<file path="src/rtl/l2_request_arbiter.sv">
// Purpose: shares the single L2 request port between the L1 dcache and L1 icache, holding each grant until L2 fulfils it.
// Latency: one arbitration cycle from request to l2_req_valid; fulfilled pulses follow l2_req_fulfilled combinationally.
// Backpressure: the losing requester waits with valid held; one idle cycle follows every completion before re-arbitration.
module l2_request_arbiter #(
   parameter int ADDR_WIDTH            = 32,
   parameter int XLEN                  = 32,
   parameter int FIXED_DCACHE_PRIORITY = 0
) (
   input  logic                  clk,
   input  logic                  reset,
   // dcache side (request type: 0 = LOAD, 1 = STORE)
   input  logic                  d_req_valid,
   input  logic                  d_req_type,
   input  logic [ADDR_WIDTH-1:0] d_req_address,
   input  logic [XLEN-1:0]       d_req_store_word,
   output logic                  d_req_fulfilled,
   // icache side, always a load
   input  logic                  i_req_valid,
   input  logic [ADDR_WIDTH-1:0] i_req_address,
   output logic                  i_req_fulfilled,
   // load data shared by both requesters
   output logic [XLEN-1:0]       req_loaded_word,
   // L2 controller side
   output logic                  l2_req_valid,
   output logic                  l2_req_type,
   output logic [ADDR_WIDTH-1:0] l2_req_address,
   output logic [XLEN-1:0]       l2_req_store_word,
   input  logic                  l2_req_fulfilled,
   input  logic [XLEN-1:0]       l2_req_loaded_word,
   // debug: 00 none, 01 dcache, 10 icache
   output logic [1:0]            grant_owner
);

   localparam logic OP_LOAD = 1'b0;

   // State codes double as the grant_owner debug encoding.
   typedef enum logic [1:0] {
      ST_IDLE    = 2'b00,
      ST_GRANT_D = 2'b01,
      ST_GRANT_I = 2'b10
   } state_e;

   state_e state_q;
   // 0 = dcache was served last, 1 = icache was served last; a tie goes to the other one.
   logic   last_grant_q;

   // Grant FSM: arbitrate in IDLE, hold the grant until L2 fulfils, then always pass through IDLE once.
   always_ff @(posedge clk) begin
      if (reset) begin
         state_q      <= ST_IDLE;
         last_grant_q <= 1'b1;
      end else begin
         case (state_q)
            ST_IDLE: begin
               if (d_req_valid && i_req_valid) begin
                  if ((FIXED_DCACHE_PRIORITY != 0) || last_grant_q) begin
                     state_q <= ST_GRANT_D;
                  end else begin
                     state_q <= ST_GRANT_I;
                  end
               end else if (d_req_valid) begin
                  state_q <= ST_GRANT_D;
               end else if (i_req_valid) begin
                  state_q <= ST_GRANT_I;
               end
            end
            ST_GRANT_D: begin
               if (l2_req_fulfilled) begin
                  last_grant_q <= 1'b0;
                  state_q      <= ST_IDLE;
               end
            end
            ST_GRANT_I: begin
               if (l2_req_fulfilled) begin
                  last_grant_q <= 1'b1;
                  state_q      <= ST_IDLE;
               end
            end
            default: begin
               state_q      <= state_e'('x);
               last_grant_q <= 1'bx;
            end
         endcase
      end
   end

   // Moore port decode from the registered state; fulfilled is gated so only the owner ever sees it.
   always_comb begin
      l2_req_valid      = 1'b0;
      l2_req_type       = OP_LOAD;
      l2_req_address    = '0;
      l2_req_store_word = '0;
      d_req_fulfilled   = 1'b0;
      i_req_fulfilled   = 1'b0;
      grant_owner       = 2'b00;
      case (state_q)
         ST_IDLE: begin
         end
         ST_GRANT_D: begin
            l2_req_valid      = 1'b1;
            l2_req_type       = d_req_type;
            l2_req_address    = d_req_address;
            l2_req_store_word = d_req_store_word;
            d_req_fulfilled   = l2_req_fulfilled;
            grant_owner       = 2'b01;
         end
         ST_GRANT_I: begin
            l2_req_valid      = 1'b1;
            l2_req_address    = i_req_address;
            i_req_fulfilled   = l2_req_fulfilled;
            grant_owner       = 2'b10;
         end
         default: begin
            l2_req_valid      = 1'bx;
            l2_req_type       = 1'bx;
            l2_req_address    = 'x;
            l2_req_store_word = 'x;
            d_req_fulfilled   = 1'bx;
            i_req_fulfilled   = 1'bx;
            grant_owner       = 2'bxx;
         end
      endcase
   end

   // Load data is only meaningful in the cycle a fulfilled pulse is high.
   assign req_loaded_word = l2_req_loaded_word;

endmodule

</file>
<file path="config.mk">
export PLATFORM = asap7
export DESIGN_NAME = l2_request_arbiter
export DESIGN_NICKNAME = d
export VERILOG_FILES = /design/src/rtl/l2_request_arbiter.sv
export SDC_FILE = /design/constraint.sdc
export NUM_CORES = 1
export LEC_CHECK = 0
export BUFFER_PORTS_ARGS = -buffer_cell BUFx2_ASAP7_75t_R
export CAP_MARGIN = 10
export CORE_AREA = 1 1 8.2 8.4
export CORNER = BC
export CTS_BUF_LIST = BUFx8_ASAP7_75t_R
export CTS_CLUSTER_SIZE = 12
export DETAILED_ROUTE_END_ITERATION = 12
export DIE_AREA = 0 0 9.2 9.4
export PLACE_DENSITY = 0.91
export SYNTH_ARGS = -nofsm -noshare
export SYNTH_HDL_FRONTEND = slang
export SYNTH_SLANG_ARGS = --single-unit
</file>
<file path="constraint.sdc">
# times in ps, capacitances in fF
create_clock -name clk -period 320 [get_ports clk]
set_input_delay 16 -clock clk [delete_from_list [all_inputs] [get_ports clk]]
set_output_delay 16 -clock clk [all_outputs]
set_load 0.5 [all_outputs]
</file>
Yosys cells after proc, flatten, opt, wreduce, memory -nomap -nowiden
Cells that the tools add are included.
{"block": "totals", "reg_bits": 3, "wordCells": 32}
{"block": "classes", "eq_ne": 6, "mux": 16, "n_bitwise": 1, "reduce_logical": 7}
{"operator": "32-bit case mux with 3 select lines", "n": 1}
{"operator": "32-bit case mux with 2 select lines", "n": 1}
{"operator": "2-bit two-way mux", "n": 5}
{"operator": "1-bit case mux with 2 select lines", "n": 5}
{"operator": "2-bit case mux with 3 select lines", "n": 1}
{"operator": "2-bit OR reduction", "n": 3}
{"operator": "2-bit inequality test (second input constant)", "n": 2}
{"operator": "4-bit inequality test (second input constant)", "n": 1}
{"operator": "2-bit case mux with 2 select lines", "n": 1}
{"operator": "3-bit AND reduction", "n": 1}
{"operator": "2-bit by 1-bit == test with 1-bit output (second input constant)", "n": 1}
{"operator": "2-bit == test (second input constant)", "n": 1}
{"operator": "2-bit logical NOT", "n": 1}
{"operator": "1-bit two-way mux", "n": 2}
{"operator": "2-bit by 1-bit inequality test with 1-bit output (second input constant)", "n": 1}
{"operator": "2-bit AND reduction", "n": 1}
{"operator": "1-bit logical AND", "n": 1}
{"operator": "1-bit NOT", "n": 1}

Logic depth before layout (Yosys ltp)
Gate-level depths: netlist of the first run.
{"block": "logic_depth", "word_depth": 4, "depth_mapped": 5}

Worst setup path after synthesis of the first run
OpenSTA, ideal clock, no wires.
{"block": "synth_path", "path_type": "register to output", "start": "register state_q[0]", "end": "output l2_req_address[0]", "arrival_ps": 111.5, "t_required_ps": 304.0, "setup_slack_ps": 192.5, "stages_incl_launch_ff": 5, "path_cell_list": "DFFHQNx1 -> INVx3 -> AND2x4 -> BUFx6f -> AO22x2"}
{"block": "synth_via", "elab_chain_len": 2}
{"element": "from (decl)", "line_no": "43", "rtl": "state_e state_q;"}
{"element": "from (signal assigned)", "line_no": "80", "rtl": "state_q <= state_e'('x);"}
{"element": "2-bit == test (tied with other cells)", "line_no": "96", "rtl": "case (state_q)"}
{"element": "32-bit case mux with 3 select lines (*)", "line_no": "96"}
{"element": "to (decl)", "line_no": "26", "rtl": "output logic [ADDR_WIDTH-1:0] l2_req_address,"}
Every way passes the cells marked *; elsewhere a longest branch is shown, timed or not.

Worst setup path in the final report of the first run
{"block": "layout_path", "start": "register state_q[0]", "end": "output l2_req_address[21]"}
Same word-level chain as after synthesis.

==> results of run 1 <==
## final timing paths
check,from,slack (ps),end,cells past startpoint
hold / removal,reset,0.7,last_grant_q,3
setup reg to reg,state_q[1],173,state_q[1],3
setup / recovery,state_q[0],90,l2_req_address[21],4
hold reg to reg,last_grant_q,52,last_grant_q,2
## cell type report
class	count	area (sq um)
Clock buffer	3	0.525
Clock inverter	1	0.0437
Fill cell	287	27.0
Inverter	4	0.233
Multi-Input combinational cell	80	9.20
Sequential cell	3	0.875
Tap cell	54	1.57
Timing Repair Buffer	172	12.6
## metal layers
metal	part of all wire (%)	vias up	GRT usage [%]	wire (um)
M1	-	715	-	-
M2	27	805	13.9	175
M3	35	219	12.8	227
M4	18	183	6.99	114
M5	20	14	8.41	128
M6	0.77	0	0.677	5
M7	0	-	0	0
## power by group
| group | internal (W) | switching, W |
|---|---|---|
| Sequential | 0.0000159 | 0.00000125 |
| Clock | 0.0000428 | 0.00000897 |
| Combinational | 0.0000660 | 0.0000383 |
| Total | 0.000125 | 0.0000485 |
## synth_stat cells
cell type and n:
BUFx12f_ASAP7_75t_R 2, NAND2x1_ASAP7_75t_R 3, NOR2x1_ASAP7_75t_R 1, AO22x2_ASAP7_75t_R 29, OAI21x1_ASAP7_75t_R 2, AO21x1_ASAP7_75t_R 1
AND3x4_ASAP7_75t_R 1, BUFx2_ASAP7_75t_R 32, AND2x4_ASAP7_75t_R 2, AND3x1_ASAP7_75t_R 33, INVx3_ASAP7_75t_R 2, BUFx3_ASAP7_75t_R 3
AO22x1_ASAP7_75t_R 3, AND4x2_ASAP7_75t_R 1, INVx1_ASAP7_75t_R 2, OA211x2_ASAP7_75t_R 2, AND2x2_ASAP7_75t_R 2, DFFHQNx1_ASAP7_75t_R 3
BUFx6f_ASAP7_75t_R 9
## logic make-up after synthesis
group	share of synthesized area [%]
AOI/OAI and AO/OA	35.1
buffers and inverters	31.7
DFF	5.93
and+or+nand+nor	27.3
## worst max-delay path, stage by stage, from the launching register on
cell and delay [ps]:
DFFHQNx1_ASAP7_75t_R 50, INVx3_ASAP7_75t_R 31, AND2x4_ASAP7_75t_R 41, AO22x2_ASAP7_75t_R 29, BUFx2_ASAP7_75t_R 13
## state kept, by name (all words and copies together), names as in the netlist
register / flops
last_grant_q: 1
state_q: 2
## per-stage QoR
| step | cell area [sq um] | util [%] | instances | hold slack, ps |
|---|---|---|---|---|
| 5_1_grt | 25.0 | 48.1 | 317 | 1.39 |
| 6_report | 25.0 | 48.1 | 317 | 0.749 |
| 3_5_place_dp | 24.4 | 47.0 | 313 | 32.0 |
| 4_1_cts | 25.0 | 48.1 | 317 | 0.622 |
| 2_1_floorplan | 14.7 | - | 133 | 19.0 |
| 3_3_place_gp | 24.4 | 47.0 | 313 | 32.0 |
==> PnR_summary.wiki, run 1 <==
{| class="wikitable"
! Metric !! Value
|-
| Commonest cells after routing, fill and taps aside || BUFx2_ASAP7_75t_R (171), AND3x1_ASAP7_75t_R (33), AO22x2_ASAP7_75t_R (29)
|-
| Top-area cell type share of the netlist area || 28.7%
|-
| Starting DRC count in detailed routing || 52
|-
| Area of the core || 52.0 sq um
|-
| Placement-stage worst setup slack || ~130 ps
|-
| Fin crit share || a little under three quarters
|-
| Final Slew Violations || 0
|-
| Count of cells resized by post-cts repair || 0
|-
| Part of the Yosys area used for sequential elements || 5.93%
|-
| Post-Syn Instances || 133
|-
| Count of antenna-violating nets left after detailed routing || 0
|-
| DIE AREA || 86.5 sq um
|-
| Class of the tightest hold or removal check || input port to register
|-
| Later-pin clock latency in the skew report || between 30 and 40 ps
|-
| Via total after detailed routing || 1936
|-
| Net count after synthesis || roughly 270
|-
| Overall overflow remaining after global route || 0
|-
| Number of I/O pins || 236
|-
| Net count, final || between 300 and 400
|-
| Worst slew margin relative to its limit || 73.9%
|-
| First-pass GRT wire length || ~940 um
|-
| Critical Path Start Type || register
|-
| Overall die height || 9.40 um
|-
| Actual transition at the worst max-transition pin || 83.6 ps
|-
| Worst Setup Path Type || register to primary output
|-
| Synthesis Warnings || 1
|-
| Worst ir drop on vdd || 1.64 mV
|-
| Max Root-Sink Buffers || 2
|-
| P_leak || about 16 nW
|-
| Port Buf Inserts || 171
|-
| Placed wire-length estimate after detailed placement || between 500 and 600 um
|-
| Wire length per cell || 2.05 um
|-
| Run status || complete, no violations
|-
| Aggregate negative setup slack || 0 ps
|-
| DRC violation count after routing || 0
|-
| Number of detailed-routing iterations run before antenna repair || 3
|-
| Clock tree sinks || 3
|-
| Hold violation total from the final report || 0
|-
| Count of inserted antenna diode cells || 0
|-
| Last weighted congestion value of the routability-driven placer || around 0.6
|-
| Total Routed Length || 651 um
|-
| Number of placement rows || 27
|-
| Req. time, crit path || 304 ps
|-
| Final Critical Period || between 200 and 250 ps
|-
| Number of buffers added by the clock tree synthesis step || 3
|-
| Number of global-route vias before repair || 1944
|-
| Critical path arrival || approximately 210 ps
|-
| Final-report setup violation count || 0
|-
| Area of the mapped netlist || roughly 15 sq um
|-
| Total of hold buffers inserted after clock tree synthesis || 0
|-
| Share of cells above drive strength 1 || 81.4%
|-
| Setup repair after global routing missed its margin || no
|-
| Clock tree skew after final layout || 0.336 ps
|-
| Top cell type by total area after synthesis || AO22x2_ASAP7_75t_R
|-
| Largest net degree at the start of global routing || 41
|-
| Number of storage elements in the synthesis netlist || 3
|-
| Critical Path Sink Type || primary output
|-
| Initial core utilization || between 20% and 30%
|-
| Deepest level of the CTS H-tree || 1
|-
| Clock-pin transition on the worst setup and hold timing paths || 7 ps
|-
| CTS tree || built
|-
| Synth-to-layout area growth || 69.6%
|-
| Average via count per standard cell || 6.11
|-
| PnR worst setup slack || 90.0 ps
|-
| Power density relative to cell area || 6930 nW/um^2
|-
| Synth top area cells || AO22x2_ASAP7_75t_R (29%), AND3x1_ASAP7_75t_R (20%), BUFx2_ASAP7_75t_R (16%), BUFx6f_ASAP7_75t_R (8.9%), DFFHQNx1_ASAP7_75t_R (5.9%)
|-
| Crit Path Max Fanout || 38
|-
| Avg Synthesized Cell Area || between 0.1 and 0.15 sq um
|-
| Most common library cell in the layout ignoring fill and taps || BUFx2_ASAP7_75t_R
|-
| Max Cap Viol || 0
|-
| Synth unique cells || 19
|-
| Post-CTS setup buffers || 0
|-
| Width of the chip || 9.20 um
|-
| Max Clock Freq || 4350 MHz
|-
| Power, Total || 0.000173 W
|-
| Total Routing Usage GR || 8.39%
|-
| Root buffer selected by CTS || BUFx8_ASAP7_75t_R
|}
Note: power is estimated with default switching activity, not from simulation.
==> run 2, diff against run 1 <==
Settings changed: ABC_AREA from default to 1, CORE_AREA 1 1 8.2 8.4 to 1 1 8.8 9, DIE_AREA 0 0 9.2 9.4 to 0 0 9.8 10, PLACE_DENSITY 0.91 to 0.83.
Clock period 320 ps to 190 ps, I/O delays scaled along.
==> PnR_summary.wiki, run 2 <==
{| class="wikitable"
! Metric !! Value
|-
| Run status || complete, no violations
|-
| Avg Synthesized Cell Area || 0.105 sq um (-4.9%)
|-
| Critical Path Sink Type || primary output
|-
| Clock tree sinks || 3 (unchanged)
|-
| Delay contributed by the slowest stage of the critical path || 54 ps (+4 ps)
|-
| Largest net degree at the start of global routing || 37 (-9.8%)
|-
| Worst slew margin relative to its limit || 84.1% (+10 points)
|-
| Actual transition at the worst max-transition pin || 50.8 ps (-32.8 ps)
|-
| Routed length on M2 || 218 um (+25%)
|-
| Origin of the critical flop-to-flop path || state_q[1]
|-
| Total Routed Length || 648 um (-0.46%)
|-
| Min-delay src || reset
|-
| Synth-to-layout area growth || 84.0%
|-
| Deepest level of the CTS H-tree || 1 (unchanged)
|-
| Fraction of registers with async set or reset after synthesis || 0% (unchanged)
|-
| Top-area cell type share of the netlist area || 29.1% (+0.37 points)
|-
| Overall die height || 10 um (+6.4%)
|-
| Worst ir drop on vdd || 2.90 mV (+77%)
|-
| Aggregate negative setup slack || 0 ps (unchanged)
|-
| Area of the core || 60.5 sq um (+16%)
|-
| Area of the mapped netlist || 14.6 sq um (-1.3%)
|-
| Post-Syn Instances || 138 (+3.8%)
|-
| PnR worst setup slack || 11.7 ps (-78.3 ps)
|-
| Top cells by count, synth || AND3x1_ASAP7_75t_R (36), BUFx2_ASAP7_75t_R (35), AO22x2_ASAP7_75t_R (29)
|-
| DIE AREA || 98.0 sq um (+13%)
|-
| Final-report setup violation count || 0 (unchanged)
|-
| Critical path arrival || 169 ps (-45 ps)
|-
| P_leak || 17.1 nW (+8.4%)
|-
| Depth of the worst hold-timing path || 3 (unchanged)
|-
| Starting DRC count in detailed routing || 32 (-38%)
|-
| Average via count per standard cell || 5.88 (-3.7%)
|-
| FILL cells || 312 (+8.7%)
|-
| Net count after synthesis || 272 (+1.9%)
|-
| R2r worst-path depth || 6 (+3)
|-
| Max Clock Freq || 5610 MHz
|-
| Crit Path Max Fanout || 33 (-13%)
|-
| Predominant post-synthesis flop cell || DFFHQNx1_ASAP7_75t_R
|-
| Synth unique cells || 22 (+3)
|-
| Overall overflow remaining after global route || 0 (unchanged)
|-
| Share of cells above drive strength 1 || 79.8% (-1.6 points)
|-
| Largest register FFs || 2 (unchanged)
|-
| Port Buf Inserts || 171 (unchanged)
|-
| Req. time, crit path || 181 ps (-123 ps)
|-
| Top register by number of flip-flops || state_q
|-
| Clock tree skew after final layout || 0.353 ps (+0.0169 ps)
|-
| Max Cap Viol || 0 (unchanged)
|-
| R2R setup slack || 17 ps (-156 ps)
|-
| Root buffer selected by CTS || BUFx8_ASAP7_75t_R
|-
| Class of the tightest hold or removal check || input port to register
|-
| Later-pin clock latency in the skew report || 31 ps (about the same)
|-
| CTS tree || built
|-
| Worst r2r dst || last_grant_q
|-
| Hold violation total from the final report || 0 (unchanged)
|-
| Area taken by multi-input logic gates || 9.99 sq um (+8.6%)
|-
| Count of antenna-violating nets left after detailed routing || 0 (unchanged)
|-
| Cell with the most instances after synthesis || AND3x1_ASAP7_75t_R
|-
| Power density relative to cell area || 14200 nW/um^2 (+100%)
|-
| Synthesis Warnings || 1 (unchanged)
|-
| Critical-path cell with the highest stage delay || DFFHQNx2_ASAP7_75t_R
|-
| M4 Wirelength || 86 um (-25%)
|-
| First-pass GRT wire length || 961 um (+2.1%)
|-
| Placement-stage worst setup slack || 16.8 ps (-115 ps)
|-
| Top cell type by total area after synthesis || AO22x2_ASAP7_75t_R
|-
| Total Routing Usage GR || 7.62% (-0.78 points)
|-
| Final Critical Period || 178 ps
|-
| Final Slew Violations || 0 (unchanged)
|-
| Hold Path Sink || state_q[1]
|-
| Number of placement rows || 29 (+7.4%)
|-
| Net count, final || 412 (+3.5%)
|-
| Clock-pin transition on the worst setup and hold timing paths || 6 ps (about the same)
|-
| Number of global-route vias before repair || 1916 (-1.4%)
|-
| DRC violation count after routing || 0 (unchanged)
|-
| Wire length per cell || 1.93 um (-5.8%)
|-
| Worst Setup Path Type || register to primary output
|-
| Critical Path Start Type || register
|-
| Largest registers || state_q: 2 flops, last_grant_q: 1 flops
|-
| Part of the Yosys area used for sequential elements || 6.01% (+0.077 points)
|-
| Synth top area cells || AO22x2_ASAP7_75t_R (29%), AND3x1_ASAP7_75t_R (22%), BUFx2_ASAP7_75t_R (18%), DFFHQNx1_ASAP7_75t_R (6.0%), BUFx3_ASAP7_75t_R (3.0%)
|-
| Number of buffers added by the clock tree synthesis step || 3 (unchanged)
|-
| Fin crit share || 93.8%
|-
| Setup repair after global routing missed its margin || no
|-
| Number of storage elements in the synthesis netlist || 3 (unchanged)
|-
| Most common library cell in the layout ignoring fill and taps || BUFx2_ASAP7_75t_R
|-
| Initial core utilization || 24.1% (-4.3 points)
|-
| Ordered cell list for the critical path || INVx5 -> BUFx6f -> AND3x1 -> BUFx2
|-
| Width of the chip || 9.80 um (+6.5%)
|-
| Max Root-Sink Buffers || 2 (unchanged)
|-
| Last weighted congestion value of the routability-driven placer || 0.518 (-12%)
|-
| Commonest cells after routing, fill and taps aside || BUFx2_ASAP7_75t_R (172), AND3x1_ASAP7_75t_R (36), AO22x2_ASAP7_75t_R (29)
|-
| Via total after detailed routing || 1970 (+1.8%)
|-
| Seq. cell area || 0.904 sq um (+3.3%)
|-
| Count of inserted antenna diode cells || 0 (unchanged)
|-
| Number of detailed-routing iterations run before antenna repair || 3 (unchanged)
|-
| Sum of M3 wire segment lengths after detailed routing || 243 um (+7.0%)
|-
| Placed wire-length estimate after detailed placement || 540 um (-5.8%)
|-
| Number of I/O pins || 236 (unchanged)
|}
## run 2: worst max-delay path: cells and delay by family, from the launching register on
kind | cells | cell delay [ps]
buffers and inverters | 3 | 51
DFF | 1 | 54
and+or+nand+nor | 1 | 24
## run 2: power by group
group          switching, W  leakage [nW]  internal [W]
clock network     0.0000150         0.473     0.0000720
logic              0.000104          16.1      0.000152
registers        0.00000514         0.540     0.0000306
total              0.000125          17.1      0.000255
## run 2: per-stage QoR
step | instances | hold WS [ps] | area, sq um | utilization, % | power, W
2_1_floorplan | 138 | 4.23 | 14.6 | - | 0.000187
3_3_place_gp | 324 | 19.0 | 25.3 | 41.9 | 0.000278
3_5_place_dp | 324 | 19.0 | 25.3 | 41.9 | 0.000281
4_1_cts | 331 | 0.797 | 26.3 | 43.5 | 0.000374
5_1_grt | 335 | 2.06 | 26.8 | 44.3 | 0.000394
6_report | 335 | 1.11 | 26.8 | 44.3 | 0.000379
## run 2: how the worst max path moves through the flow
stage,start,endpoint,slack (ps),cells after the start
after floorplan,state_q[0],last_grant_q,51,4
after detailed placement,state_q[0],l2_req_address[3],17,3
after global routing,state_q[0],d_req_fulfilled,9,4
after CTS,state_q[1],l2_req_address[3],1,4
final,state_q[0],d_req_fulfilled,12,4
after global placement,state_q[0],l2_req_address[25],20,3
## run 2: cell type report
cell class / count / area share, %
timing repair buffer: 178 / 49.7
multi-input combinational: 87 / 37.3
tap: 58 / 6.32
sequential: 3 / 3.38
clock buffer: 3 / 1.96
inverter: 5 / 1.20
clock inverter: 1 / 0.163
## run 2: metal layers
layer  global-route usage (%)  share of wire, %  vias to the layer above
M7                          0                 0                        -
M4                       4.40                13                      136
M1                          -                 -                      748
M3                       12.3                38                      186
M5                       5.51                14                       26
M2                       15.0                34                      870
M6                       1.32               1.7                        4
## run 2: what timing repair did
action	CTS	global route
setup buffers	0	4
hold buffers	1	0
resized for setup	4	0
cloned	2	0
pin swaps	1	0
endpoints found under the setup margin	32	23
endpoints found under the hold margin	3	0
## run 2: cells by family (layout without fill, tap and decap cells)
logic type,after synthesis,in the layout,share of synthesized area [%]
buffers and inverters,50,187,27.4
and+or+nand+nor,47,49,30.0
AOI/OAI and AO/OA,37,37,35.5
DFF,3,3,6.01
xor gates and xnor gates,1,1,1.20
==> run 3, diff against run 2 <==
Settings changed: PLACE_DENSITY 0.83 to 0.76.
==> PnR_summary.wiki, run 3 (synthesized netlist as in run 2, its figures left out) <==
{| class="wikitable"
! Metric !! Value
|-
| Run status || complete, no violations
|-
| Levels on crit path || 5 (+1)
|-
| Ordered cell list for the critical path || INVx3 -> NOR2x2 -> BUFx4f -> AO22x2 -> BUFx2
|-
| NetSw || 0.000123 W (-1.0%)
|-
| Final core area utilization || 44.2% (-0.048 points)
|-
| Hold slack || 1.05 ps (-0.0580 ps)
|-
| Worst setup path start || state_q[1]
|-
| Overall overflow remaining after global route || 0 (unchanged)
|-
| Power density relative to cell area || 14200 nW/um^2 (about the same)
|-
| Critical Path Sink Type || primary output
|-
| Origin of the critical flop-to-flop path || state_q[1]
|-
| Starting DRC count in detailed routing || 62 (+94%)
|-
| Port Buf Inserts || 171 (unchanged)
|-
| Number of buffers added by the clock tree synthesis step || 3 (unchanged)
|-
| Hold violation total from the final report || 0 (unchanged)
|-
| Largest registers || state_q: 2 flops, last_grant_q: 1 flops
|-
| Total Routed Length || 644 um (-0.62%)
|-
| Overall die height || 10 um (unchanged)
|-
| Wire length per cell || 1.91 um (-1.2%)
|-
| Clock-pin transition on the worst setup and hold timing paths || 7 ps (about the same)
|-
| Most common library cell in the layout ignoring fill and taps || BUFx2_ASAP7_75t_R
|-
| Number of global-route vias before repair || 1944 (+1.5%)
|-
| Commonest cells after routing, fill and taps aside || BUFx2_ASAP7_75t_R (172), AND3x1_ASAP7_75t_R (36), AO22x2_ASAP7_75t_R (29)
|-
| CP Buf/Inv Count || 3 (unchanged)
|-
| Max Cap Viol || 0 (unchanged)
|-
| Fraction of power consumed by the clock network || 23.1% (+0.2 points)
|-
| P_leak || 17.0 nW (-0.54%)
|-
| Final Slew Violations || 0 (unchanged)
|-
| Delay contributed by the slowest stage of the critical path || 47 ps (-7 ps)
|-
| Net count, final || 414 (+0.49%)
|-
| Max Root-Sink Buffers || 2 (unchanged)
|-
| DRC violation count after routing || 0 (unchanged)
|-
| Root buffer selected by CTS || BUFx8_ASAP7_75t_R
|-
| Setup repair after global routing missed its margin || no
|-
| Actual transition at the worst max-transition pin || 65.4 ps (+14.6 ps)
|-
| Number of placement rows || 29 (unchanged)
|-
| PnR worst setup slack || 4.96 ps (-6.73 ps)
|-
| Later-pin clock latency in the skew report || 30 ps (about the same)
|-
| Class of the tightest hold or removal check || input port to register
|-
| Area of the core || 60.5 sq um (unchanged)
|-
| Switching share of power || 32.5% (-0.28 points)
|-
| Largest register FFs || 2 (unchanged)
|-
| Aggregate negative setup slack || 0 ps (unchanged)
|-
| Top register by number of flip-flops || state_q
|-
| First-pass GRT wire length || 926 um (-3.6%)
|-
| Worst Setup Path Type || register to primary output
|-
| Final-report setup violation count || 0 (unchanged)
|-
| Placed wire-length estimate after detailed placement || 545 um (+0.93%)
|-
| Via total after detailed routing || 2029 (+3.0%)
|-
| M4 Wirelength || 98 um (+14%)
|-
| Width of the chip || 9.80 um (unchanged)
|-
| Final Critical Period || 185 ps (+6.73 ps)
|-
| Synth-to-layout area growth || 83.8%
|-
| Placement-stage worst setup slack || 25.4 ps (+8.55 ps)
|-
| Clock tree skew after final layout || 0.290 ps (-0.0628 ps)
|-
| Clock tree sinks || 3 (unchanged)
|-
| Total Routing Usage GR || 7.31% (-0.30 points)
|-
| Critical-path cell with the highest stage delay || DFFHQNx2_ASAP7_75t_R
|-
| Critical path arrival || 176 ps (+7 ps)
|-
| CTS tree || built
|-
| R2r worst-path depth || 6 (unchanged)
|-
| Largest net degree at the start of global routing || 37 (unchanged)
|-
| Average via count per standard cell || 6.02 (+2.4%)
|-
| Routed length on M2 || 211 um (-3.2%)
|-
| Worst ir drop on vdd || 2.99 mV (+3.2%)
|-
| Family with the most delay on the worst path || flip-flops
|-
| Worst r2r dst || last_grant_q
|-
| Crit Path Max Fanout || 33 (unchanged)
|-
| Deepest level of the CTS H-tree || 1 (unchanged)
|-
| Last weighted congestion value of the routability-driven placer || 0.559 (+7.9%)
|-
| Number of I/O pins || 236 (unchanged)
|-
| DIE AREA || 98.0 sq um (unchanged)
|-
| Worst slew margin relative to its limit || 79.6% (-4.6 points)
|-
| Capturing element of the worst setup path || l2_req_address[14]
|-
| Share of cells above drive strength 1 || 79.9% (+0.14 points)
|-
| R2R setup slack || 38 ps (+21 ps)
|-
| Sum of M3 wire segment lengths after detailed routing || 243 um (unchanged)
|-
| Number of detailed-routing iterations run before antenna repair || 2 (-1)
|-
| Req. time, crit path || 181 ps (about the same)
|-
| Part of the total power dissipated in sequential elements || 9.5% (about the same)
|-
| Combinational cell fraction of total power || 67.4% (-0.2 points)
|-
| Max Clock Freq || 5400 MHz (-3.6%)
|-
| Count of inserted antenna diode cells || 0 (unchanged)
|-
| Critical Path Start Type || register
|-
| Fin crit share || 97.4% (+3.5 points)
|-
| Internal Dissipation || 0.000255 W (+0.25%)
|-
| Initial core utilization || 24.1% (unchanged)
|-
| Count of antenna-violating nets left after detailed routing || 0 (unchanged)
|}
==> run 3: cell types whose count changed in the layout (fill, tap and decap cells not counted), sizes merged <==
cell  before  now
NOR2       6    5
BUF      181  184
==> run 3: cell type report <==
class / instances / area (sq um)
Tap cell: 58 / 1.69
Timing Repair Buffer: 181 / 13.4
Sequential cell: 3 / 0.904
Inverter: 5 / 0.321
Clock buffer: 3 / 0.525
Clock inverter: 1 / 0.0437
Multi-Input combinational cell: 86 / 9.84
Fill cell: 329 / 33.7
==> run 3: worst register-to-register path: cells and delay by family, from the launching register on <==
kind,cells,stage delay [ps]
buffers and inverters,2,36
AND/OR/NAND/NOR,2,21
XOR/XNOR,1,18
flip-flops,1,46
AO/OA/AOI/OAI,1,20
==> run 3: metal layers <==
layer | vias up | global-route usage, % | share of wire [%]
M3 | 199 | 12.2 | 38
M2 | 916 | 13.6 | 33
M5 | 32 | 4.81 | 13
M4 | 130 | 5.01 | 15
M1 | 752 | - | -
M7 | - | 0 | 0
M6 | 0 | 1.32 | 1.4
==> run 3: worst min-delay path by stage <==
stage          slack (ps)                    from                   to  cells after the start
2_1_floorplan           4                   reset           state_q[1]                      1
3_3_place_gp           19  l2_req_loaded_word[10]  req_loaded_word[10]                      0
3_5_place_dp           19  l2_req_loaded_word[10]  req_loaded_word[10]                      0
4_1_cts               0.7                   reset           state_q[1]                      3
5_1_grt                 2                   reset           state_q[1]                      3
6_report                1                   reset           state_q[1]                      3
==> run 3: stage by stage <==
stage          total power, W  area [sq um]  cells
2_1_floorplan        0.000187          14.6    138
3_3_place_gp         0.000280          25.5    326
3_5_place_dp         0.000282          25.5    326
4_1_cts              0.000371          26.1    331
5_1_grt              0.000394          26.7    337
6_report             0.000379          26.7    337
==> run 3: power by group through the flow <==
stage | Sequential, W | Clock (W) | Combinational, W
3_5_place_dp | 0.0000372 | 0 | 0.000245
6_report | 0.0000359 | 0.0000874 | 0.000255
5_1_grt | 0.0000362 | 0.0000900 | 0.000268
3_3_place_gp | 0.0000370 | 0 | 0.000243
4_1_cts | 0.0000374 | 0.0000881 | 0.000246
2_1_floorplan | 0.0000381 | 0 | 0.000149
==> run 3: repair_timing <==
item | 4_1_cts | 5_1_grt
gates resized for setup | 2 | 2
hold buffers | 1 | 0
setup buffers | 0 | 5
cloned | 0 | 1
hold endpoints to repair | 3 | 0
endpoints found under the setup margin | 32 | 32
